[config.mk]
export PLATFORM = asap7
export DESIGN_NAME = uart_rx
export DESIGN_NICKNAME = d
export VERILOG_FILES = /design/src/rtl/uart_rx.sv
export SDC_FILE = /design/constraint.sdc
export NUM_CORES = 1
export LEC_CHECK = 0
export BUFFER_PORTS_ARGS = -buffer_cell BUFx4_ASAP7_75t_R
export CORE_ASPECT_RATIO = 0.9
export CORE_MARGIN = 1.2
export CORE_UTILIZATION = 59
export CORNER = TC
export DETAILED_ROUTE_END_ITERATION = 12
export PLACE_DENSITY = 0.81
export SYNTH_ARGS = -nofsm -noshare
export SYNTH_HDL_FRONTEND = slang
export SYNTH_SLANG_ARGS = --single-unit
[constraint.sdc]
# times in ps, capacitances in fF
create_clock -name clk -period 390 [get_ports clk]
set_input_delay 58.5 -clock clk [delete_from_list [all_inputs] [get_ports clk]]
set_output_delay 58.5 -clock clk [all_outputs]
set_load 1 [all_outputs]
[src/rtl/uart_rx.sv]
// 8N1 UART receiver: two-flop line synchronizer, mid-bit start qualification,
// centre sampling, framing-error detection and a running byte checksum.
module uart_rx #(
    parameter int clocks_per_bit = 4
) (
    input  logic        clk,
    input  logic        rst_n,
    input  logic        SER_RX,
    output logic [7:0]  rx_data,
    output logic        rx_valid,
    output logic        rx_error,
    output logic        rx_busy,
    output logic [31:0] rx_sum
);

    localparam int TW = $clog2(clocks_per_bit);
    localparam logic [TW-1:0] HALF_M1 = TW'(clocks_per_bit / 2 - 1);
    localparam logic [TW-1:0] FULL_M1 = TW'(clocks_per_bit - 1);

    typedef enum logic [2:0] {
        IDLE,
        START,
        DATA,
        STOP,
        BREAK
    } state_t;

    state_t        state_q, state_d;
    logic [1:0]    sync_q;
    logic          rx_s;
    logic [TW-1:0] timer_q, timer_d;
    logic [2:0]    bit_cnt_q, bit_cnt_d;
    logic [7:0]    shift_q, shift_d;
    logic [7:0]    data_d;
    logic [31:0]   sum_d;
    logic          valid_d, error_d;

    // Both flops reset high so reset release never looks like a start bit.
    always_ff @(posedge clk or negedge rst_n) begin
        if (!rst_n) sync_q <= 2'b11;
        else        sync_q <= {sync_q[0], SER_RX};
    end

    assign rx_s    = sync_q[1];
    assign rx_busy = (state_q != IDLE);

    always_ff @(posedge clk or negedge rst_n) begin
        if (!rst_n) begin
            state_q   <= IDLE;
            timer_q   <= '0;
            bit_cnt_q <= '0;
            shift_q   <= '0;
            rx_data   <= '0;
            rx_valid  <= 1'b0;
            rx_error  <= 1'b0;
            rx_sum    <= '0;
        end else begin
            state_q   <= state_d;
            timer_q   <= timer_d;
            bit_cnt_q <= bit_cnt_d;
            shift_q   <= shift_d;
            rx_data   <= data_d;
            rx_valid  <= valid_d;
            rx_error  <= error_d;
            rx_sum    <= sum_d;
        end
    end

    always_comb begin
        state_d   = state_q;
        timer_d   = timer_q;
        bit_cnt_d = bit_cnt_q;
        shift_d   = shift_q;
        data_d    = rx_data;
        sum_d     = rx_sum;
        valid_d   = 1'b0;
        error_d   = 1'b0;
        unique case (state_q)
            IDLE: begin
                if (!rx_s) begin
                    state_d = START;
                    timer_d = HALF_M1;
                end
            end
            START: begin
                if (timer_q == '0) begin
                    // Line back high at mid start bit: treat as a glitch.
                    if (rx_s) begin
                        state_d = IDLE;
                    end else begin
                        state_d   = DATA;
                        timer_d   = FULL_M1;
                        bit_cnt_d = '0;
                    end
                end else begin
                    timer_d = timer_q - TW'(1);
                end
            end
            DATA: begin
                if (timer_q == '0) begin
                    shift_d   = {rx_s, shift_q[7:1]};
                    timer_d   = FULL_M1;
                    bit_cnt_d = bit_cnt_q + 3'd1;
                    if (bit_cnt_q == 3'd7) state_d = STOP;
                end else begin
                    timer_d = timer_q - TW'(1);
                end
            end
            STOP: begin
                if (timer_q == '0) begin
                    if (rx_s) begin
                        valid_d = 1'b1;
                        data_d  = shift_q;
                        sum_d   = rx_sum + {24'b0, shift_q};
                        state_d = IDLE;
                    end else begin
                        error_d = 1'b1;
                        state_d = BREAK;
                    end
                end else begin
                    timer_d = timer_q - TW'(1);
                end
            end
            BREAK: begin
                if (rx_s) state_d = IDLE;
            end
            default: state_d = IDLE;
        endcase
    end

endmodule
Word level (Yosys, flattened, before mapping):

Cells that the tools add are included.

* bits in registers: 60
* output and inout bits: 43
* logic and storage cells: 61

* $add $sub $neg: 3
* equality and inequality tests: 14
* multiplexer cells: 25
* reductions and logical operators: 10

Operators by type and width (number)
* $add A32 B8 Y32: 1
* $mux W3: 10
* $ne A2 B2 Y1 const B: 8
* $pmux W3 S5: 1
* $mux W2: 6
* $pmux W2 S4: 1
* $reduce_and A4 Y1: 2
* $eq A3 B2 Y1 const B: 2
* $eq A3 B3 Y1 const B: 2
* $mux W1: 6
* $pmux W3 S2: 1
* $reduce_and A6 Y1: 1
* $reduce_bool A4 Y1: 1
* $add A3 B1 Y3 const B: 1
* $eq A3 B1 Y1 const B: 1
* $logic_not A3 Y1: 1
* $ne A3 B3 Y1 const B: 1
* $reduce_and A3 Y1: 1
* $reduce_bool A3 Y1: 1
* $logic_not A2 Y1: 1
* $reduce_and A2 Y1: 1
* $reduce_bool A2 Y1: 1
* $sub A2 B1 Y2 const B: 1

Logic depth before layout (Yosys ltp):

* depth after elaboration: 4
* gate-level depth with buffers: 9

Least setup slack after synthesis:

No wires, ideal clock.

* path type: register to register
* start point: reg shift_q[0]
* end point: reg rx_sum[16]
* setup time: 18.9 ps
* arrival: 344.8 ps
* required time: 371.1 ps
* slack: 26.3 ps
* stages on the path, launching flop included: 10
* path buffers: 1
* cell sequence: DFFASRHQNx1 > NOR2x1 > FAx1 > MAJx2 > MAJx2 > OA31x2 > OA21x2 > BUFx2 > OR4x1 > XNOR2x2

* cells in the longest elaborated chain, start to end: 1

Ends and longest elaborated chain
* start: declaration: line 33 `logic [7:0] shift_q, shift_d;`
* start signal: assignment: line 61 `shift_q <= shift_d;`
* $add A32 B8 Y32: line 114 `sum_d = rx_sum + {24'b0, shift_q};`
* end signal: assignment: line 65 `rx_sum <= sum_d;`
* end: declaration: line 13 `output logic [31:0] rx_sum`

No other way between the ends.
A chain may end at the register's enable or synchronous reset.

Worst setup path in the final report:

* start point: reg shift_q[1]
* end point: reg rx_sum[12]

The elaborated chain is that of the path after synthesis.

==> flow_results.xml <==
<?xml version="1.0" encoding="UTF-8"?>
<metrics>
  <group name="cts">
    <metric name="cts-buffers-inserted" unit="">9</metric>
    <metric name="clock_pin_transition_on_the_worst_setup_and_hold_timing_paths" unit="ps">30</metric>
    <metric name="clock_tree.htree_level_count" unit="">3</metric>
    <metric name="tritoncts_clock_tree" unit="">done</metric>
    <metric name="cts_setup_buffers" unit="">0</metric>
    <metric name="insertion_delay" unit="ps">62</metric>
    <metric name="clock_sinks" unit="">60</metric>
    <metric name="cts_buffer_depth" unit="">2</metric>
    <metric name="cts_root_buf" unit="">BUFx2</metric>
  </group>
  <group name="synth">
    <metric name="netlist.top_cell.by_area" unit="">DFFASRHQNx1</metric>
    <metric name="yosys-top-cells-area" unit="">DFFASRHQNx1, XNOR2x2, OA21x2, INVx1, NAND2x1</metric>
    <metric name="synthesis.area" unit="sq um">48.7</metric>
    <metric name="synth-seq-cells" unit="">60</metric>
    <metric name="synth_warnings" unit="">1</metric>
    <metric name="synth.avg_cell_area" unit="sq um">0.150</metric>
    <metric name="synthFlopType" unit="">DFFASRHQNx1</metric>
    <metric name="number_of_distinct_library_cells_after_synthesis" unit="">31</metric>
    <metric name="synth_commonest_cells" unit="">DFFASRHQNx1, INVx1, XNOR2x2</metric>
    <metric name="yosysTopAreaCellShare" unit="">0.467</metric>
    <metric name="leading_cell_type_by_number_of_instances_after_synthesis" unit="">DFFASRHQNx1</metric>
    <metric name="async_flop_share" unit="">1.00</metric>
    <metric name="post_synth_inst_count" unit="">324</metric>
    <metric name="sequential_share_of_the_synthesized_area" unit="">0.467</metric>
  </group>
  <group name="global_routing">
    <metric name="grt_pass1_vias" unit="">3010</metric>
    <metric name="grt_max_degree" unit="">61</metric>
    <metric name="grt_pass1_wl" unit="um">1370</metric>
    <metric name="gr-total-overflow" unit="">0</metric>
    <metric name="grt_use_total" unit="">0.0781</metric>
  </group>
  <group name="power">
    <metric name="power_per_cell_area" unit="nW/um^2">12900</metric>
    <metric name="power.share.combinational" unit="">0.477</metric>
    <metric name="power.ir.vdd_worst" unit="uV">4660</metric>
    <metric name="seqPwrFrac" unit="">0.357</metric>
    <metric name="p_int" unit="mW">0.474</metric>
    <metric name="static_leakage_power" unit="nW">44.4</metric>
    <metric name="power.switching" unit="mW">0.282</metric>
    <metric name="clock_power_share" unit="">0.165</metric>
    <metric name="netSwitchingFraction" unit="">0.373</metric>
    <metric name="power" unit="mW">0.757</metric>
  </group>
  <group name="floorplanning">
    <metric name="floorplan.io_pins" unit="">46</metric>
    <metric name="die_width" unit="um">12.0</metric>
    <metric name="core_area" unit="sq um">79.5</metric>
    <metric name="start_util" unit="">0.612</metric>
    <metric name="die_height" unit="um">11.0</metric>
    <metric name="die_area" unit="sq um">132</metric>
    <metric name="fp-row-count" unit="">31</metric>
  </group>
  <group name="cells_and_area">
    <metric name="antenna_cells" unit="">0</metric>
    <metric name="finalInstanceArea" unit="sq um">58.6</metric>
    <metric name="stdcell_count" unit="">499</metric>
    <metric name="final_nets" unit="">436</metric>
    <metric name="drive_gt1_frac" unit="">0.375</metric>
    <metric name="post-route-util" unit="">0.737</metric>
    <metric name="flow.area_growth_from_synthesis" unit="%">20.4</metric>
  </group>
  <group name="placement">
    <metric name="placement.io_buffers" unit="">45</metric>
    <metric name="routabilityCongestion" unit="">0.552</metric>
    <metric name="placed_area" unit="sq um">57.0</metric>
    <metric name="post-dp-hpwl" unit="um">614</metric>
    <metric name="post-place-ws" unit="ps">15.6</metric>
    <metric name="dp.cells" unit="">482</metric>
  </group>
  <group name="drt">
    <metric name="wl_per_cell" unit="um">1.68</metric>
    <metric name="wl_m4" unit="um">96</metric>
    <metric name="detail_route.iter0.violations" unit="">90</metric>
    <metric name="via_per_inst" unit="">6.61</metric>
    <metric name="route.layer.m2.wl" unit="um">306</metric>
    <metric name="firstDrtPassIters" unit="">2</metric>
    <metric name="antenna_violating_nets_remaining" unit="">0</metric>
    <metric name="amount_of_wire_on_m3_after_detailed_routing" unit="um">402</metric>
    <metric name="drt_drc_violations_left" unit="">0</metric>
    <metric name="routed_wl" unit="um">836</metric>
    <metric name="num_vias" unit="">3300</metric>
  </group>
  <group name="timing">
    <metric name="hold_viol_final" unit="">0</metric>
    <metric name="final_min_period_over_clock_period" unit="">0.989</metric>
    <metric name="fin_setup_tns" unit="ps">0</metric>
    <metric name="slew_headroom" unit="">0.528</metric>
    <metric name="worst_clock_skew" unit="ps">5.93</metric>
    <metric name="holdWs" unit="ps">17.3</metric>
    <metric name="worst-slew-pin-transition" unit="ps">151</metric>
    <metric name="finalMaxSlewViolations" unit="">0</metric>
    <metric name="rsz0062_at_grt" unit="">no</metric>
    <metric name="max_clock_freq" unit="GHz">2.59</metric>
    <metric name="layout_setup_ws" unit="ps">4.38</metric>
    <metric name="finalSetupViolCount" unit="">0</metric>
    <metric name="min_period" unit="ps">386</metric>
  </group>
  <group name="setup_path">
    <metric name="critPathKind" unit="">reg -&gt; reg</metric>
    <metric name="critPathMaxFanout" unit="">18</metric>
    <metric name="crit_chain" unit="">INVx1, FAx1, MAJx2, MAJx2, OA31x2, OA21x2, OR5x1, XNOR2x2</metric>
    <metric name="worst_setup_path_end_kind" unit="">flip-flop</metric>
    <metric name="worst_path_dominant_cell_family" unit="">adder cells</metric>
    <metric name="worst_ep_required" unit="ps">435</metric>
    <metric name="worst_setup_path_start_kind" unit="">flip-flop</metric>
    <metric name="crit-reg2reg-launch" unit="">shift_q[1]$_DFFE_PN0P_</metric>
    <metric name="cp_common_cell" unit="">MAJx2</metric>
    <metric name="timing.critical_path.buf_inv" unit="">1</metric>
    <metric name="worst_path_max_delay_cell" unit="">DFFASRHQNx1</metric>
    <metric name="worst-endpoint-arrival" unit="ps">430</metric>
    <metric name="timing.critical_path.from" unit="">shift_q[1]$_DFFE_PN0P_</metric>
    <metric name="max_stage_delay_on_crit_path" unit="ps">70</metric>
  </group>
  <group name="outcome">
    <metric name="result_of_the_run" unit="">finished, final reports clean</metric>
  </group>
  <group name="worst_hold_path">
    <metric name="hold_path.class" unit="">in -&gt; reg</metric>
    <metric name="hold_path_startpoint" unit="">SER_RX</metric>
  </group>
  <group name="job">
    <metric name="cap_viol_max_count" unit="">0</metric>
  </group>
</metrics>
flip-flops by register name, indices dropped and copies added, names as in the netlist:
name and count:
rx_data 8, state_q 3, rx_error 1, shift_q 8, rx_valid 1, timer_q 2
rx_sum 32, sync_q 2, bit_cnt_q 3
timing repair:
action	in CTS	in global routing
endpoints found under the hold margin	1	0
hold buffers	1	0
resized for setup	0	0
final timing paths:
check                                    endpoint  slack, ps  cells after the start
setup / recovery           rx_sum[12]$_DFFE_PN0P_          4                      8
hold / removal                sync_q[0]$_DFF_PN1_         17                      2
setup reg to reg           rx_sum[12]$_DFFE_PN0P_          4                      8
hold reg to reg               sync_q[1]$_DFF_PN1_         44                      1
max in group asynchronous     sync_q[0]$_DFF_PN1_        290                      1
min in group asynchronous      rx_valid$_DFF_PN0_         17                      1
placed cells by master (no fill, tap or decap), types with 6 or more instances in the layout:
master / count
AND2x2: 15
AO21x1: 7
AOI21x1: 6
BUFx2: 14
BUFx3: 8
BUFx4: 45
DFFASRHQNx1: 60
INVx1: 50
NAND2x1: 22
NOR2x1: 6
OA21x2: 22
OR2x2: 9
OR3x1: 22
OR4x1: 15
OR5x1: 11
TIEHIx1: 60
XNOR2x2: 34
layout make-up:
type,count,area [sq um]
Tap cell,62,1.81
Tie cell,60,2.62
Clock buffer,16,1.53
Sequential cell,60,22.7
Timing Repair Buffer,54,5.37
Fill cell,398,20.9
Multi-Input combinational cell,197,22.4
Inverter,50,2.19
power groups by stage:
| stage | Sequential (mW) | Clock, mW | Combinational, mW |
|---|---|---|---|
| after floorplan | 0.254 | 0 | 0.306 |
| after global placement | 0.273 | 0 | 0.356 |
| after detailed placement | 0.275 | 0 | 0.360 |
| after CTS | 0.270 | 0.126 | 0.362 |
| after global routing | 0.275 | 0.131 | 0.377 |
| final | 0.270 | 0.125 | 0.361 |
logic make-up after synthesis:
logic type	share of synthesized area
adders and majority gates	0.0150
other	0.000898
and+or+nand+nor	0.212
xor gates and xnor gates	0.126
buffers and inverters	0.0727
AOI/OAI and AO/OA	0.107
DFF	0.467
layer usage:
metal / vias to the layer above / track usage / part of all wire
M7: - / 0 / 0
M6: 0 / 0 / 0
M5: 0 / 0.0304 / 0.036
M4: 45 / 0.0229 / 0.11
M3: 221 / 0.150 / 0.48
M2: 1821 / 0.180 / 0.37
M1: 1213 / - / -
No activity file was read; power rests on OpenSTA's default activity.
